[config.mk]
export PLATFORM = asap7
export DESIGN_NAME = jump_lut
export DESIGN_NICKNAME = d
export VERILOG_FILES = /design/src/rtl/jump_lut.sv
export SDC_FILE = /design/constraint.sdc
export NUM_CORES = 1
export LEC_CHECK = 0
export ABC_CLOCK_PERIOD_IN_PS = 270
export BUFFER_PORTS_ARGS = -buffer_cell BUFx4_ASAP7_75t_R
export CAP_MARGIN = 20
export CORE_MARGIN = 1.2
export CORE_UTILIZATION = 30
export CORNER = BC
export DETAILED_ROUTE_END_ITERATION = 7
export MAX_ROUTING_LAYER = M5
export REMOVE_ABC_BUFFERS = 1
export SLEW_MARGIN = 20
export SYNTH_ARGS = -nofsm -noshare
export SYNTH_HDL_FRONTEND = slang
export SYNTH_SLANG_ARGS = --single-unit
export TNS_END_PERCENT = 50
[constraint.sdc]
# times in ps, capacitances in fF
create_clock -name clk -period 270 [get_ports clk]
set_input_delay 81 -clock clk [delete_from_list [all_inputs] [get_ports clk]]
set_output_delay 81 -clock clk [all_outputs]
set_load 5 [all_outputs]
[src/rtl/jump_lut.sv]
// jump_lut: key-indexed jump-target table with single-cycle lookups and a
// background clear sweep.
//
// Ports
//   clk        rising-edge clock
//   reset      synchronous active-high reset
//   rd_req     lookup request, accepted when rd_ready=1
//   rd_key     lookup key
//   rd_ready   high in IDLE, low while sweeping
//   rd_valid   one-cycle pulse; rd_addr/rd_hit valid (both hold otherwise)
//   rd_addr    stored target address (0 on miss)
//   rd_hit     entry was programmed
//   wr_en      program entry wr_key with wr_data (IDLE only)
//   wr_key     entry to program
//   wr_data    target address to store
//   clr_start  start a full-table clear sweep (IDLE only)
//   busy       clear sweep in progress
//
// Build option: define JUMP_LUT_BYPASS_EN to forward a same-cycle,
// same-key write to the lookup result; otherwise the lookup sees the old
// entry contents.
module jump_lut #(
  parameter int unsigned DEPTH  = 32,
  parameter int unsigned KEY_W  = 5,
  parameter int unsigned ADDR_W = 8
) (
  input  logic              clk,
  input  logic              reset,
  input  logic              rd_req,
  input  logic [KEY_W-1:0]  rd_key,
  output logic              rd_ready,
  output logic              rd_valid,
  output logic [ADDR_W-1:0] rd_addr,
  output logic              rd_hit,
  input  logic              wr_en,
  input  logic [KEY_W-1:0]  wr_key,
  input  logic [ADDR_W-1:0] wr_data,
  input  logic              clr_start,
  output logic              busy
);

  localparam logic [KEY_W-1:0] LAST_IDX = KEY_W'(DEPTH - 1);

  typedef enum logic {
    IDLE  = 1'b0,
    CLEAR = 1'b1
  } state_e;

  state_e              state_q;
  logic [KEY_W-1:0]    idx_q;
  logic [ADDR_W-1:0]   data_q [DEPTH];
  logic                valid_q [DEPTH];
  logic                rd_valid_q;
  logic [ADDR_W-1:0]   rd_addr_q;
  logic                rd_hit_q;

  logic                rd_accept;
  logic                rd_in_range;
  logic                wr_ok;
  logic [ADDR_W-1:0]   lkp_addr;
  logic                lkp_hit;

  // Handshake and write qualification; everything is ignored while sweeping.
  assign rd_accept   = rd_req && (state_q == IDLE);
  assign rd_in_range = 32'(rd_key) < DEPTH;
  assign wr_ok       = wr_en && (state_q == IDLE) && (32'(wr_key) < DEPTH);

  // Lookup result as seen at the accepting edge (pre-write unless bypassed).
  always_comb begin
    lkp_addr = '0;
    lkp_hit  = 1'b0;
    if (rd_in_range && valid_q[rd_key]) begin
      lkp_addr = data_q[rd_key];
      lkp_hit  = 1'b1;
    end
`ifdef JUMP_LUT_BYPASS_EN
    if (wr_ok && (wr_key == rd_key)) begin
      lkp_addr = wr_data;
      lkp_hit  = 1'b1;
    end
`endif
  end

  // State machine, table storage and registered lookup response.
  always_ff @(posedge clk) begin
    if (reset) begin
      state_q    <= IDLE;
      idx_q      <= '0;
      rd_valid_q <= 1'b0;
      rd_addr_q  <= '0;
      rd_hit_q   <= 1'b0;
      for (int i = 0; i < int'(DEPTH); i++) begin
        data_q[i]  <= '0;
        valid_q[i] <= 1'b0;
      end
    end else begin
      rd_valid_q <= rd_accept;
      if (rd_accept) begin
        rd_addr_q <= lkp_addr;
        rd_hit_q  <= lkp_hit;
      end

      case (state_q)
        IDLE: begin
          // A write alongside clr_start still lands; the sweep starts next cycle.
          if (wr_ok) begin
            data_q[wr_key]  <= wr_data;
            valid_q[wr_key] <= 1'b1;
          end
          if (clr_start) begin
            state_q <= CLEAR;
            idx_q   <= '0;
          end
        end
        CLEAR: begin
          data_q[idx_q]  <= '0;
          valid_q[idx_q] <= 1'b0;
          if (idx_q == LAST_IDX) begin
            state_q <= IDLE;
            idx_q   <= '0;
          end else begin
            idx_q <= idx_q + KEY_W'(1);
          end
        end
        default: begin
          state_q <= IDLE;
          idx_q   <= '0;
        end
      endcase
    end
  end

  assign busy     = (state_q == CLEAR);
  assign rd_ready = (state_q == IDLE);
  assign rd_valid = rd_valid_q;
  assign rd_addr  = rd_addr_q;
  assign rd_hit   = rd_hit_q;

endmodule

* After elaboration in Yosys (flattened, before gate mapping)
Memories as Yosys holds them, arrays and structs flattened.
Index checks and enable logic that the tools add are counted.
** Storage, ports and cells
- Bits in registers :: 16
- RAM bits :: 288
- Logic and storage cells :: 46
- Memories kept :: 2
** Memory list
- data_q :: depth 32, width 8, rd ports 1, clocked after memory_dff 0, wr ports 32, line 51 : logic [ADDR_W-1:0] data_q [DEPTH];
- valid_q :: depth 32, width 1, rd ports 1, clocked after memory_dff 0, wr ports 32, line 52 : logic valid_q [DEPTH];
** Operators by class
- Add/subtract/negate cells :: 1
- Equal/unequal tests :: 2
- Muxes and demuxes :: 29
- Bitwise operators :: 1
- Reduce and logical (&&, ||, !) cells :: 6
** Operators by type and width (count)
- $mux W5 :: 6
- $mux W8 :: 3
- $mux W1 :: 18
- $reduce_or A8 Y1 :: 2
- $pmux W5 S2 :: 1
- $add A5 B1 Y5 const B :: 1
- $eq A5 B5 Y1 const B :: 1
- $logic_and A1 B1 Y1 :: 2
- $ne A2 B1 Y1 const B :: 1
- $pmux W1 S2 :: 1
- $reduce_or A1 Y1 :: 2
- $not A1 Y1 :: 1

* Longest topological paths before layout
Gate-level depths: netlist of the first run.
- Depth in word-level cells :: 9
- Depth in mapped cells :: 10
- Mapped depth without buffers :: 7

* Least setup slack after synthesis of the first run
Ideal clock, no wire load.
- Kind :: input port to flip-flop
- Start :: input port rd_key[0]
- End :: register rd_addr_q[0], in the netlist rd_addr[0]
- Setup time :: 15.4 ps
- Arrival time :: 236.8 ps
- Setup slack :: 17.8 ps
- Stages :: 9
- Buffers on the path :: 3
- Cells stage by stage :: BUFx2 BUFx2 BUFx2 AND2x2 AO21x1 OA21x2 OA22x2 NAND2x1 AO32x1
** On the way
- Longest elaborated chain between the ends :: 2
- Elaborated cells on any way between the ends :: 3
** Ends and longest elaborated chain
- start: declaration :: line 30 : input logic [KEY_W-1:0] rd_key,
- $mem_v2 Z32 W8 or $mem_v2 Z32 W1 (tied branches)
- $mux W8 (*) :: line 72 : if (rd_in_range && valid_q[rd_key]) begin
- end signal: assignment :: line 99 : rd_addr_q <= lkp_addr;
- end: declaration :: line 54 : logic [ADDR_W-1:0] rd_addr_q;
Every way passes the cells marked *; elsewhere a longest branch is shown, timed or not.
A chain may end at the register's enable or synchronous reset.

* Final worst setup path of the first run
- Start :: register state_q, in the netlist busy
- End :: output port busy
** RTL lines
- start: declaration :: line 49 : state_e state_q;
- start signal: assignment :: line 87 : state_q <= IDLE;
- start signal: assignment :: line 111 : state_q <= CLEAR;
- start signal: assignment :: line 119 : state_q <= IDLE;
- end: declaration :: line 39 : output logic busy
No word-level cell between the ends.

==> results.txt, run 1 <==
* Max-capacitance violation count: 0
- Starting Density: 0.305
* Sum of internal, switching and leakage power: 3.67 mW
- Crit path buffers/inverters: 3
- In this run, synthesis produced a sequential element count of 304.
- Clock Sinks: 304
* Sum of routed wire length over all layers: 5700 um
* Normalized max-slew margin: 0.530
* TritonCTS clock tree: built
- Top Ports: 35
- The slowest stage of the critical path is the DFFHQNx1_ASAP7_75t_R cell.
- The floorplan has 99 rows.
- The kind of cell with the highest combined delay along the critical path is buffers and inverters.
* Time the final worst path needs with I/O delays and setup: 259 ps
- The number of max-slew violations in the final report was 0.
* H-tree levels: 1
* Violation count after the first detailed-route iteration: 453
* Share of cells above drive strength 1: 0.257
- Count of synthesis-stage warnings from yosys: 1
- Result of the run: complete, no violations
- Async set or reset register ratio after synthesis: 0
* Crit path max fanout: 9
* Final setup violation count: 0
* Netlist area before placement: 220 sq um
* Library cell used as clock root buffer: BUFx8_ASAP7_75t_R
- The number of hold buffers added after CTS was 0.
* Required @ worst endpoint: 189 ps
- For this run the aggregate overflow at the end of global routing stands at 0.
- Clock-pin slew was measured on the worst setup and hold paths at 14 ps.
- First-pass GRT wire length: 8310 um
- In this design, the stage delay of the slowest critical-path cell is 42 ps.
- After floorplanning, the core was sized to cover 722 sq um.
- Amount of wire on M4 after detailed routing: 471 um
- M3 wire length: 2780 um
- Counting distinct cell types in the post-synthesis netlist gives 34.
* Vertical die dimension: 29.5 um
- For this run, design rule violations remaining after detail routing come to 0.
- Once detail routing completed, the nets flagged for antenna violations numbered 0.
* Max Root-Sink Buffers: 3
* Leading area contributor after synthesis: DFFHQNx1_ASAP7_75t_R
- In the layout the commonest cells are DFFHQNx1_ASAP7_75t_R, OR3x1_ASAP7_75t_R, OAI21x1_ASAP7_75t_R.
- For this design the static power due to leakage is 151 nW.
- Synthesized netlist cell count: 1644
* Vias in the first global route: 13500
* Routed vias/inst: 8.26
- The number of setup buffers added after CTS is 0.
- For this run, the register share of the synthesized area comes to 0.403.
* Clk_skew: 7.23 ps
- Of the post-synthesis cell area, the dominant cell type holds 0.403.
- After legalization and detailed placement, the total HPWL measured 3930 um.
- By area the synthesized netlist is led by DFFHQNx1_ASAP7_75t_R, OAI21x1_ASAP7_75t_R, OR3x1_ASAP7_75t_R.
- Clock latency on the worst-skew pair, taken at its later pin, is 69 ps.
- The die covers 869 sq um.
* PwrDens: 15400 nW/um^2
* Fmax: 3.86 GHz
* Worst Setup Path Type: flop to output port
- The worst setup path is captured at an output port.
- Slew at the pin closest to its max-slew limit: 150 ps
* Pin count of the biggest net entering global routing: 72
* Most common cell after layout, fill and taps aside: DFFHQNx1_ASAP7_75t_R
* Area Growth Syn to Fin: 8.57%
- Count of buffers from port buffering: 34
- Last weighted congestion value of the routability-driven placer: 0.625
* Unrepaired setup endpoints after global routing: false
* 1st-pass router iterations: 4
* Data arrival at the endpoint of the critical path: 178 ps
* Total number of vias: 15800
- STA classifies the critical path startpoint as a flop.
- Wl on M2: 2370 um
- Total Routing Usage GR: 0.0994
- Overall die width: 29.5 um
- Routed wirelength normalized by instance count: 2.97 um
* Max IR drop VDD: 6850 uV
- Net total in the final layout: 1681
- Critical-path cell list: BUFx3, INVx3, BUFx4
- In this run the worst hold path is classified as primary input to flop.
- CTS buffer count: 18
- Final count of hold timing violations: 0
* # diodes: 0
* Period Utilization, post-route: 0.959
* Synthesized area divided by synthesized cell count: 0.134 sq um
* Fin Hold WS: 37.5 ps
- Among all flip-flop cells after synthesis, the most frequent one is DFFHQNx1_ASAP7_75t_R.
==> layout make-up <==
class / count / area, sq um
Timing Repair Buffer: 136 / 15.8
Tap cell: 248 / 7.23
Fill cell: 3210 / 483
Clock buffer: 26 / 7.14
Sequential cell: 304 / 88.6
Multi-Input combinational cell: 1128 / 116
Inverter: 70 / 3.12
Clock inverter: 6 / 1.02
==> flip-flops by register name (all words and copies together), names as in the netlist <==
signal and flops:
rd_hit 1, rd_valid 1, rd_addr 8, busy 1, valid_q 32, data_q 256
idx_q 5
==> where the power goes <==
part | leakage (nW) | internal [mW] | switching, mW
logic | 93.4 | 0.206 | 0.308
clock network | 7.56 | 0.759 | 0.650
registers | 50.1 | 1.73 | 0.0143
==> metrics by stage <==
step | instance area (sq um) | utilization | std cells | worst slack (ps) | TNS (ps)
floorplan | 208 | - | 1502 | -141 | -1254
global route | 239 | 0.331 | 1918 | 2.96 | 0
finish | 239 | 0.331 | 1918 | 11.1 | 0
CTS | 239 | 0.331 | 1918 | 4.43 | 0
detailed placement | 231 | 0.320 | 1886 | -16.7 | -1340
global placement | 231 | 0.320 | 1886 | -15.7 | -1169
==> routing by layer <==
metal | vias to the layer above | global-route usage | part of all wire
M7 | - | - | 0
M6 | 0 | - | 0
M1 | 5797 | - | -
M4 | 71 | 0.0132 | 0.083
M5 | 0 | 0.00879 | 0.014
M2 | 9081 | 0.194 | 0.42
M3 | 888 | 0.155 | 0.49
==> logic make-up (layout without fill, tap and decap cells) <==
group                     after synthesis  after routing  synth area share
AOI/OAI and AO/OA                     542            542             0.285
xor gates and xnor gates                1              1          0.000729
buffers and inverters                 212            238            0.0704
DFF                                   304            304             0.403
and+or+nand+nor                       585            585             0.241
==> final timing paths <==
check / startpoint / endpoint / slack [ps] / cells past startpoint
min: clr_start / idx_q[0] / 38 / 3
max: busy / busy / 11 / 3
max reg2reg: busy / data_q[20][3] / 27 / 9
min reg2reg: data_q[15][3] / data_q[15][3] / 43 / 2
==> synth_stat cells (23+ instances only) <==
cell and number:
OR3x1_ASAP7_75t_R 302, BUFx2_ASAP7_75t_R 109, OAI21x1_ASAP7_75t_R 298, AND2x2_ASAP7_75t_R 115, AOI221x1_ASAP7_75t_R 23, AO21x1_ASAP7_75t_R 98
NAND2x1_ASAP7_75t_R 80, DFFHQNx1_ASAP7_75t_R 304, INVx1_ASAP7_75t_R 68, OA211x2_ASAP7_75t_R 38, OA21x2_ASAP7_75t_R 35, OR2x2_ASAP7_75t_R 25
==> tightest hold or removal path: cells and delay by family <==
kind                   cells  cell delay (ps)
AOI/OAI and AO/OA          1                7
buffers and inverters      1               16
and+or+nand+nor            1               13
==> what timing repair did <==
action | in CTS | in global routing
endpoints found under the setup margin | 0 | 1
endpoints found under the hold margin | 0 | 0
resized for setup | 0 | 1
(Power assumes the default switching activity.)
==> run 2, diff against run 1 <==
--- a/config.mk
+++ b/config.mk
@@ -8,6 +8,7 @@
 export ABC_CLOCK_PERIOD_IN_PS = 270
 export BUFFER_PORTS_ARGS = -buffer_cell BUFx4_ASAP7_75t_R
 export CAP_MARGIN = 20
+export CORE_ASPECT_RATIO = 1.5
 export CORE_MARGIN = 1.2
 export CORE_UTILIZATION = 30
 export CORNER = BC
==> run 2 against run 1 <==
Flip-flop and latch count unchanged. Die area increased by 0.30%. Maximum frequency grew 3.8%. Sequential power barely moved. Highest routed layer unchanged. Sequential share of layout area fell by 0.21 points. Largest power group unchanged. Total power shrank 0.94%. Critical path depth decreased by 1. Design area grew 0.57%.
==> results.txt, run 2 (synthesized netlist as in run 1, its figures left out) <==
- TritonCTS clock tree: built
- The critical path goes through BUFx3, BUFx4.
- Kind of cell with the highest combined delay on the critical path: flip-flops
- Clock-pin slew on the worst setup and hold paths: 15 ps
- In this run the worst setup path begins at busy.
- Clock Sinks: 304
- In this run the static leakage power is 153 nW.
- The worst hold path begins at clr_start.
- The sequential cells in the finished layout cover a total of 88.6 sq um.
- The longest clock path from root to sink contains 3 buffers.
- For the pin with the worst max-slew slack, the measured transition is 201 ps.
- The number of global-route vias before repair was 14200.
* Pin count of the biggest net entering global routing: 95
* Slew Viols, Final: 0
- Max IR drop VDD: 5710 uV
* Hold Crit Class: primary input to flop
- Critical Path Slowest Stage Cell: DFFHQNx1_ASAP7_75t_R
- The initial utilization of the core area, before any placement, comes to 0.303.
- The repair_antennas step left the layout with diodes totalling 0.
- In this run the horizontal extent of the chip is 24.5 um.
- Buffers placed on the I/O ports in this run total 34.
- Dividing the detail-routed wire length by the instance count gives 2.95 um.
- Top Ports: 35
* Amount of wire on M4 after detailed routing: 309 um
- Using the TritonRoute via totals, the vias-per-cell ratio works out to 8.05.
- Ranked by flip-flop count, first place goes to data_q.
* Sum of routed wire length over all layers: 5710 um
- Inst Count DP: 1907
- Placeable core region: 726 sq um
- After floorplanning, the core was divided into 122 placement rows.
- The first routing iteration left 401 violations.
- The cell sitting at the root of the clock tree is a BUFx8_ASAP7_75t_R.
* 1st-pass router iterations: 4
- Unrepaired setup endpoints after global routing: false
* Vertical die dimension: 35.6 um
- The worst setup path is captured at an output port.
- Final setup violation count: 0
- The die covers 872 sq um.
- Period Utilization, post-route: 0.923
* PwrDens: 15100 nW/um^2
* Area Growth Syn to Fin: 9.19%
- Remaining routing DRC violations: 0
* H-tree levels: 1
* First-pass GRT wire length: 8460 um
- Max-capacitance violation count: 0
- Max reg flops: 256
* Aggregate global routing overflow: 0
- Delay of the slowest cell on the worst path: 51 ps
* Fillers: 3164
- In this run, post-CTS repair resized a total of 0 instances.
- The multi-input combinational cells in the finished layout cover a total of 116 sq um.
- Along the worst path, the maximum fanout reaches 6.
- Setup slack at placement: -16.7 ps
- Wl on M2: 2050 um
- The startpoint identified for the worst register-to-register timing path is busy.
- The final layout contains 1705 nets.
* Share of cells above drive strength 1: 0.268
- Number of nets with antenna violations after detailed routing: 0
- Layout Cells excl Fill: 1937
- Headroom to the max-slew limit came out at 0.372.
- Together, buffers and inverters on the worst path number 2.
* Clk_skew: 5.93 ps
* Detail Placement HPWL: 4150 um
- At the worst endpoint, the required time is 189 ps.
- The smallest clock period supported by the final layout is computed as 249 ps.
- Final count of hold timing violations: 0
- Hold buffers post-CTS: 0
* Data arrival at the endpoint of the critical path: 168 ps
* Setup bufs post-CTS: 0
- Total number of vias: 15600
* M3 wire length: 3220 um
* CTS buffer count: 17
- The flow ran to the end, and the final reports show no timing, DRC or antenna violations.
- Most common cell after layout, fill and taps aside: DFFHQNx1_ASAP7_75t_R
* Clock latency of the later-clocked register in the worst-skew pair: 68 ps
- Total Routing Usage GR: 0.0993
- After layout, the worst setup slack is 20.7 ps.
- Kind of start point of the critical path: flop
- Based on the critical path, the design can be clocked at up to 4.01 GHz.
- The critical path in this run is classified as flop to output port.
- The congestion estimate from routability-driven global placement came to 0.629.
- Leaving out fill and tap cells, the most frequent cells in the layout are DFFHQNx1_ASAP7_75t_R, OR3x1_ASAP7_75t_R, OAI21x1_ASAP7_75t_R.
[run 2: area by class of cell]
cell class              instances  share of cell area
repair buffers                161              0.0736
clock inverters                 7             0.00473
clock buffers                  23              0.0278
flip-flops and latches        304               0.369
multi-input cells            1128               0.482
inverters                      70              0.0129
well taps                     244              0.0296
[run 2: tightest hold or removal path, delay by kind of cell]
family	cells	cell delay, ps
buffers and inverters	1	16
AND/OR/NAND/NOR	1	13
AO/OA/AOI/OAI	1	6
[run 2: per-layer routing]
layer | global-route usage | vias up | part of all wire
M1 | - | 5844 | -
M2 | 0.162 | 8985 | 0.36
M3 | 0.183 | 700 | 0.56
M4 | 0.00545 | 68 | 0.054
M5 | 0.0141 | 0 | 0.023
M6 | - | 0 | 0
M7 | - | - | 0
[run 2: worst paths after layout]
| path | to | slack (ps) | cells past startpoint |
|---|---|---|---|
| max reg2reg | data_q[22][4] | 30 | 8 |
| max | rd_ready | 21 | 2 |
| min | idx_q[0] | 38 | 3 |
| min reg2reg | data_q[1][4] | 43 | 2 |
[run 2: report_power, final]
group | internal, mW | leakage (nW) | total, mW | switching, mW
combinational | 0.208 | 95.8 | 0.514 | 0.306
clock | 0.722 | 7.28 | 1.38 | 0.655
sequential | 1.73 | 50.1 | 1.75 | 0.0146
[run 2: through the flow]
stage	cell area [sq um]	hold slack (ps)	util	power, mW	TNS (ps)
3_3_place_gp	233	42.1	0.320	2.32	-516
6_report	240	37.7	0.331	3.64	0
4_1_cts	240	35.3	0.331	3.65	0
2_1_floorplan	208	41.3	-	2.11	-1254
3_5_place_dp	233	42.2	0.320	2.32	-685
5_1_grt	240	36.0	0.331	3.70	0
